$ cat config.mk
export PLATFORM = asap7
export DESIGN_NAME = pipeline_hazard_ctrl
export DESIGN_NICKNAME = d
export VERILOG_FILES = /design/src/rtl/hazard_pkg.sv /design/src/rtl/sat_counter.sv /design/src/rtl/pipeline_hazard_ctrl.sv
export SDC_FILE = /design/constraint.sdc
export NUM_CORES = 1
export LEC_CHECK = 0
export ABC_CLOCK_PERIOD_IN_PS = 480
export BUFFER_PORTS_ARGS = -buffer_cell BUFx2_ASAP7_75t_R
export CORE_UTILIZATION = 35
export CORNER = TC
export CTS_BUF_LIST = BUFx8_ASAP7_75t_R BUFx16f_ASAP7_75t_R
export DETAILED_ROUTE_END_ITERATION = 8
export PLACE_DENSITY_LB_ADDON = 0.05
export SLEW_MARGIN = 20
export SYNTH_ARGS = -nofsm -noshare
export SYNTH_HDL_FRONTEND = slang
export SYNTH_SLANG_ARGS = --single-unit
$ cat constraint.sdc
# times in ps, capacitances in fF
create_clock -name clk -period 480 [get_ports clk]
set_input_delay 144 -clock clk [delete_from_list [all_inputs] [get_ports clk]]
set_output_delay 144 -clock clk [all_outputs]
set_load 2 [all_outputs]
$ cat src/rtl/hazard_pkg.sv
// Shared types and constants for the pipeline stall/flush controller.
package hazard_pkg;

    typedef enum logic [1:0] {
        RUN      = 2'd0,
        MEM_WAIT = 2'd1,
        HALT     = 2'd2
    } hz_state_e;

    localparam logic [4:0]  REG_ZERO        = 5'd0;

    localparam int unsigned CNT_W_DEF       = 16;
    localparam int unsigned MEM_TIMEOUT_DEF = 64;
    localparam int unsigned TO_W_DEF        = 8;

    // Counters stop at the all-ones value of their width and never wrap.
    localparam bit          CNT_SATURATE    = 1'b1;

endpackage

$ cat src/rtl/sat_counter.sv
// Saturating up-counter with synchronous active-high clear.
module sat_counter
    import hazard_pkg::*;
#(
    parameter int unsigned W = CNT_W_DEF
) (
    input  logic         clk,
    input  logic         rst,
    input  logic         inc,
    output logic [W-1:0] count
);

    localparam logic [W-1:0] SAT_MAX = '1;

    logic [W-1:0] count_q;
    logic [W-1:0] count_d;

    always_comb begin
        count_d = count_q;
        if (inc && !(CNT_SATURATE && (count_q == SAT_MAX))) begin
            count_d = count_q + W'(1);
        end
    end

    always_ff @(posedge clk) begin
        if (rst) begin
            count_q <= '0;
        end else begin
            count_q <= count_d;
        end
    end

    assign count = count_q;

endmodule

$ cat src/rtl/pipeline_hazard_ctrl.sv
// Stall/flush controller for the 5-stage pipeline: load-use bubbles,
// taken-branch flushes and multi-cycle data-memory waits with timeout.
module pipeline_hazard_ctrl
    import hazard_pkg::*;
#(
    parameter int unsigned CNT_W       = CNT_W_DEF,
    parameter int unsigned MEM_TIMEOUT = MEM_TIMEOUT_DEF,
    parameter int unsigned TO_W        = TO_W_DEF
) (
    input  logic             clk,
    input  logic             rst,
    input  logic [4:0]       rs1_ID,
    input  logic [4:0]       rs2_ID,
    input  logic             uses_rs2_ID,
    input  logic [4:0]       rd_EX,
    input  logic             MemRead_EX,
    input  logic             branch_taken_EX,
    input  logic             mem_req_MEM,
    input  logic             mem_ready,
    output logic             PCWrite,
    output logic             IFID_Write,
    output logic             IFID_Flush,
    output logic             IDEX_Write,
    output logic             IDEX_Flush,
    output logic             EXMEM_Write,
    output logic             halted,
    output logic [CNT_W-1:0] stall_cycles,
    output logic [CNT_W-1:0] flush_events
);

    localparam logic [TO_W-1:0] TIMEOUT = TO_W'(MEM_TIMEOUT);

    hz_state_e       state_q;
    hz_state_e       state_d;
    logic [TO_W-1:0] tcnt_q;
    logic [TO_W-1:0] tcnt_d;
    logic            halted_q;
    logic            halted_d;

    logic            load_use;
    logic            mem_stall;
    logic            stall_inc;
    logic            flush_inc;

    always_comb begin
        load_use  = MemRead_EX && (rd_EX != REG_ZERO) &&
                    ((rd_EX == rs1_ID) || (uses_rs2_ID && (rd_EX == rs2_ID)));
        mem_stall = mem_req_MEM && !mem_ready;
    end

    // Next state and Mealy controls; a MEM_WAIT cycle without a stall behaves as RUN.
    always_comb begin
        state_d     = state_q;
        tcnt_d      = tcnt_q;
        halted_d    = halted_q;
        PCWrite     = 1'b1;
        IFID_Write  = 1'b1;
        IFID_Flush  = 1'b0;
        IDEX_Write  = 1'b1;
        IDEX_Flush  = 1'b0;
        EXMEM_Write = 1'b1;

        if (!rst) begin
            case (state_q)
                RUN, MEM_WAIT: begin
                    if (mem_stall) begin
                        PCWrite     = 1'b0;
                        IFID_Write  = 1'b0;
                        IDEX_Write  = 1'b0;
                        EXMEM_Write = 1'b0;
                        if (state_q == RUN) begin
                            state_d = MEM_WAIT;
                            tcnt_d  = TO_W'(1);
                        end else if (tcnt_q == TIMEOUT) begin
                            state_d  = HALT;
                            halted_d = 1'b1;
                        end else begin
                            tcnt_d = tcnt_q + TO_W'(1);
                        end
                    end else begin
                        state_d = RUN;
                        if (branch_taken_EX) begin
                            IFID_Flush = 1'b1;
                            IDEX_Flush = 1'b1;
                        end else if (load_use) begin
                            PCWrite    = 1'b0;
                            IFID_Write = 1'b0;
                            IDEX_Flush = 1'b1;
                        end
                    end
                end
                HALT: begin
                    PCWrite     = 1'b0;
                    IFID_Write  = 1'b0;
                    IDEX_Write  = 1'b0;
                    EXMEM_Write = 1'b0;
                end
                default: begin
                    state_d = RUN;
                end
            endcase
        end
    end

    always_ff @(posedge clk) begin
        if (rst) begin
            state_q  <= RUN;
            tcnt_q   <= '0;
            halted_q <= 1'b0;
        end else begin
            state_q  <= state_d;
            tcnt_q   <= tcnt_d;
            halted_q <= halted_d;
        end
    end

    assign halted = halted_q;

    // Only a taken branch raises IFID_Flush, so it doubles as the flush event.
    always_comb begin
        stall_inc = !rst && !PCWrite;
        flush_inc = !rst && IFID_Flush;
    end

    sat_counter #(.W(CNT_W)) u_stall_cnt (
        .clk   (clk),
        .rst   (rst),
        .inc   (stall_inc),
        .count (stall_cycles)
    );

    sat_counter #(.W(CNT_W)) u_flush_cnt (
        .clk   (clk),
        .rst   (rst),
        .inc   (flush_inc),
        .count (flush_events)
    );

endmodule
---- After elaboration in Yosys (flattened, before gate mapping) ----
Index checks and enable logic that the tools add are counted.
word-level totals
  input bits .............................. 22
  word-level logic and storage cells ...... 62
  flip-flop bits (word level) ............. 43
  output and inout port bits .............. 39
operators by class
  equality and inequality tests ........... 9
  bitwise operators ....................... 2
  mux-type cells .......................... 23
  $add $sub $neg .......................... 3
  reduce and logical (&&, ||, !) cells .... 20
operators by type and width
  kind                   count
  $add 16x1->16 const B  2
  $eq 16x16->1 const B   2
  $mux 8                 2
  $mux 1                 15
  $eq 5x5->1             2
  $add 8x1->8 const B    1
  $eq 8x7->1 const B     1
  $logic_and 1x1->1      8
  $mux 2                 3
  $logic_not 1->1        5
  $reduce_bool 5->1      1
  $ne 4x4->1 const B     1
  $pmux 1 s2             2
  $pmux 2 s2             1
  $reduce_and 4->1       1
  $reduce_and 3->1       1
  $eq 2x1->1 const B     1
  $eq 2x2->1 const B     1
  $logic_not 2->1        1
  $ne 2x2->1 const B     1
  $not 1->1              2
  $reduce_and 2->1       1
  $reduce_or 2->1        1
  $logic_or 1x1->1       1

---- Logic depth before layout (Yosys ltp) ----
  depth after elaboration ................. 12
  gate-level depth with buffers ........... 10
  gate-level depth less buffers ........... 7

---- By module ----
From an unflattened synthesis, not the netlist that was laid out.
unflattened totals
  cells, all modules ...................... 308
  area, all modules ....................... 38.229 sq um
modules (own cells, without submodules)
  module                     instances  cells an instance  sequential area each (sq um)  area each (sq um)
  sat_counter (u_flush_cnt)  1          106                4.666                         13.137
  sat_counter (u_stall_cnt)  1          101                4.666                         12.641
  pipeline_hazard_ctrl       1          101                3.208                         12.451

---- Worst setup path before layout ----
Ideal clock, no wire load.
  path type ............................... input to output
  start ................................... in rs1_ID[2]
  end ..................................... out PCWrite
  required time ........................... 336.0 ps
  cell stages on the path ................. 6
  path slack .............................. 26.4 ps
  arrival ................................. 309.6 ps
  cells stage by stage .................... XOR2x2 OR5x1 OA21x2 OA21x2 BUFx2 BUFx2
between the ends
  longest elaborated chain between the ends .. 8
ends and longest elaborated chain
  what                  RTL line                    text
  start: declaration    pipeline_hazard_ctrl.sv:12  input logic [4:0] rs1_ID,
  $eq 5x5->1            pipeline_hazard_ctrl.sv:47  ((rd_EX == rs1_ID) || (uses_rs2_ID && (rd_EX == rs2_ID)));
  $logic_or 1x1->1      pipeline_hazard_ctrl.sv:47
  $logic_and 1x1->1     pipeline_hazard_ctrl.sv:46  load_use = MemRead_EX && (rd_EX != REG_ZERO) &&
  $mux 1 (3 in series)  --
  $pmux 1 s2            --
  $mux 1                --
  end: declaration      pipeline_hazard_ctrl.sv:20  output logic PCWrite,
No other way between the ends.

---- Worst setup path in the final report ----
  start ................................... in rd_EX[2]
  end ..................................... out IFID_Write
between the ends
  longest elaborated chain between the ends .. 9
ends and longest elaborated chain
  what                 RTL line                    text
  start: declaration   pipeline_hazard_ctrl.sv:15  input logic [4:0] rd_EX,
  $eq 5x5->1           pipeline_hazard_ctrl.sv:47
  $logic_and 1x1->1    pipeline_hazard_ctrl.sv:47
  $logic_or 1x1->1     pipeline_hazard_ctrl.sv:47
  $logic_and 1x1->1 *  pipeline_hazard_ctrl.sv:46
  $mux 1 *             pipeline_hazard_ctrl.sv:85  end else if (load_use) begin
  $mux 1 *             pipeline_hazard_ctrl.sv:82  if (branch_taken_EX) begin
  $mux 1 *             pipeline_hazard_ctrl.sv:66  if (mem_stall) begin
  $pmux 1 s2 *         pipeline_hazard_ctrl.sv:64  case (state_q)
  $mux 1 *             pipeline_hazard_ctrl.sv:63  if (!rst) begin
  end: declaration     pipeline_hazard_ctrl.sv:21  output logic IFID_Write,
Mark *: on every way between the ends. The rest lies on a longest branch, timed or not.

==> results.tsv <==
stage	metric	value	unit
synthesis	syn-instance-count	268	
run	drv_cap	0	
floorplan	start_util	0.357	
sta	period_minus_slack	461	ps
synthesis	yosysSeqAreaShare	0.368	
place	hpwl	490	µm
setup_path	path_cells	BUFx2 -> XOR2x2 -> OR5x1 -> OA21x2 -> OA21x2 -> BUFx2	
clock_tree	clock_latency	49	ps
floorplan	ioPinCount	61	
synthesis	synth_cell_types	33	
finish	final.fill_count	532	
grt	grt.overflow.total	0	
sta	fmax	2170	MHz
pwr	ir_drop	0.00163	V
route	first_pass_iters	4	
clock_tree	cts_max_level	2	
pwr	p_per_area	5280	nW/µm²
finish	area_delta_synth_final	19.7	%
sta	finalMaxSlewViolations	0	
clock_tree	cts_setup_buffers	0	
floorplan	fp.dieArea	141	µm²
synthesis	syn-num-nets	290	
setup_path	worstSetupPathType	primary input to primary output	
clock_tree	clockBufferDepth	2	
setup_path	crit_fanout	5	
sta	finClkSkew	3.39	ps
finish	drive_above_1_share	0.394	
floorplan	std_cell_rows	36	
setup_path	crit_slowest_cell	OR5x1	
route	drt_wl_total	632	µm
sta	setup_tns	0	ps
grt	grt_util_m4	0.0259	
sta	hold_viol_final	0	
setup_path	crit_family	compound AO/OA/AOI/OAI gates	
floorplan	dieWidth	11.9	µm
route	avgRoutedWirePerCell	1.59	µm
setup_path	critPathArrivalTime	317	ps
setup_path	critPathRequiredTime	336	ps
route	drc_errors	0	
sta	grt_setup_unrepaired	no	
clock_tree	cts_tree	done	
setup_path	critical_path_buf_inv_count	2	
clock_tree	cts_buffers	5	
route	vias	2376	
grt	grt_max_degree	31	
clock_tree	cts_sinks	43	
place	portBuffers	60	
finish	diodes	0	
synthesis	synth_adder_area_share	0	
clock_tree	postCtsResizedCells	0	
grt	grtUsagem3	0.108	
grt	gr-usage-all-layers	0.0579	
synthesis	synthXorXnorAreaFrac	0.0620	
sta	worstMarginPinSlew	89.2	ps
synthesis	synth_top_area_share	0.368	
synthesis	synth_compound_area_frac	0.193	
synthesis	yosys_warnings	1	
synthesis	syn-cell-area	34.1	µm²
finish	layout_commonest_cell	BUFx2	
grt	grt_pass1_vias	2426	
synthesis	avgSynthCellArea	0.127	µm²
synthesis	synth_area_leaders	DFFHQNx1 37%, OR3x1 6.4%, INVx1 5.1%, OA211x2 4.8%, NAND2x1 4.4%	
status	outcome	completed	
clock_tree	path_clk_slew	19	ps
grt	grt.busiest_layer	M2	
pwr	finalPower	0.215	mW
clock_tree	root_buffer	BUFx8	
hold_path	hold_path_class	flop to flop	
finish	most-common-layout-cells	60 x BUFx2, 43 x DFFHQNx1, 41 x INVx1	
synthesis	synth_comb_area_leader	simple AND/OR/NAND/NOR gates	
synthesis	synth-async-reset-ratio	0	
synthesis	synth_simple_gate_area_frac	0.287	
synthesis	yosysTopAreaCell	DFFHQNx1	
synthesis	synth-main-ff-cell	DFFHQNx1	
finish	final_nets	346	
floorplan	die_y	11.9	µm
route	via_per_inst	5.98	
setup_path	start_kind	primary input	
grt	m2_usage	0.133	
sta	period_share	0.961	
setup_path	max_stage_delay	47	ps
route	drt_iter0_markers	31	
setup_path	endpoint_kind	primary output	
pwr	p_leak	37.9	nW
place	place.gp.congestion	0.524	
sta	slew_headroom	0.721	
grt	grt_pass1_wl	1060	µm
clock_tree	holdBufCountCts	0	
synthesis	yosys_register_bits	43	
sta	finalSetupViolations	0	
route	detail-route-antenna-nets	0	
floorplan	core	95.5	µm²
[area by class of cell]
| cell class | count | area (µm²) | area share |
|---|---|---|---|
| Clock buffer | 6 | 1.20 | 0.0293 |
| Clock inverter | 2 | 0.102 | 0.00250 |
| Inverter | 41 | 1.81 | 0.0443 |
| Multi-Input combinational cell | 171 | 18.5 | 0.453 |
| Sequential cell | 43 | 12.5 | 0.307 |
| Tap cell | 72 | 2.10 | 0.0515 |
| Timing Repair Buffer | 62 | 4.55 | 0.112 |
[worst reg2reg max path, stage by stage, from the launching register on]
cell      delay (ps)
DFFHQNx1          71
OR4x2             59
OR3x1             63
NOR3x1            24
AO32x1            31
OR2x2             53
OA21x2            39
OA21x2            20
[power by group]
group          leakage, nW  switching (mW)  total [mW]  internal [mW]
Sequential            9.42         0.00106       0.108          0.107
Combinational         26.7         0.00976      0.0197        0.00995
Clock                 1.78          0.0372      0.0878         0.0506
Total                 38.0          0.0481       0.215          0.167
[through the flow]
stage | std cells | hold WS, ps | setup slack, ps | area [µm²] | utilization
floorplan | 268 | 50.2 | 26.4 | 34.1 | -
global placement | 389 | 51.5 | 19.4 | 39.5 | 0.413
detailed placement | 389 | 51.9 | 18.4 | 39.5 | 0.413
CTS | 397 | 52.6 | 17.9 | 40.8 | 0.427
global route | 397 | 54.9 | 14.2 | 40.8 | 0.427
finish | 397 | 52.9 | 18.7 | 40.8 | 0.427
[metal layers]
layer | routed length, µm | share of wire
M2 | 281 | 0.44
M3 | 279 | 0.44
M4 | 51 | 0.081
M5 | 19 | 0.030
M6 | 0 | 0
M7 | 0 | 0
[Yosys cell counts (9+ instances only)]
cell / instances
NOR2x1: 12
OA21x2: 10
OR2x2: 9
INVx1: 40
DFFHQNx1: 43
BUFx2: 9
XOR2x2: 9
OAI21x1: 12
AOI21x1: 9
OA211x2: 14
NAND2x1: 17
AND3x1: 10
OR3x1: 25
[flip-flops by register name, summed over array words and instances, names as in the netlist]
register	count
state_q	2
u_stall_cnt.count	16
tcnt_q	8
halted	1
u_flush_cnt.count	16
[cells by family after synthesis]
kind of cell,Yosys count
AO/OA/AOI/OAI,57
XOR/XNOR,13
buffers and inverters,54
flip-flops,43
AND/OR/NAND/NOR,101
[final timing paths]
check                                                        from                           endpoint  slack [ps]  depth (start not counted)
worst max-delay path                                     rd_EX[2]                         IFID_Write          19                          6
worst min-delay path                       tcnt_q[7]$_SDFFE_PP0P_             tcnt_q[7]$_SDFFE_PP0P_          53                          1
worst max register to register  u_stall_cnt.count[0]$_SDFFE_PP0P_  u_stall_cnt.count[1]$_SDFFE_PP0P_         109                          7
worst min register to register             tcnt_q[7]$_SDFFE_PP0P_             tcnt_q[7]$_SDFFE_PP0P_          53                          1
Note: power is estimated with default switching activity, not from simulation.
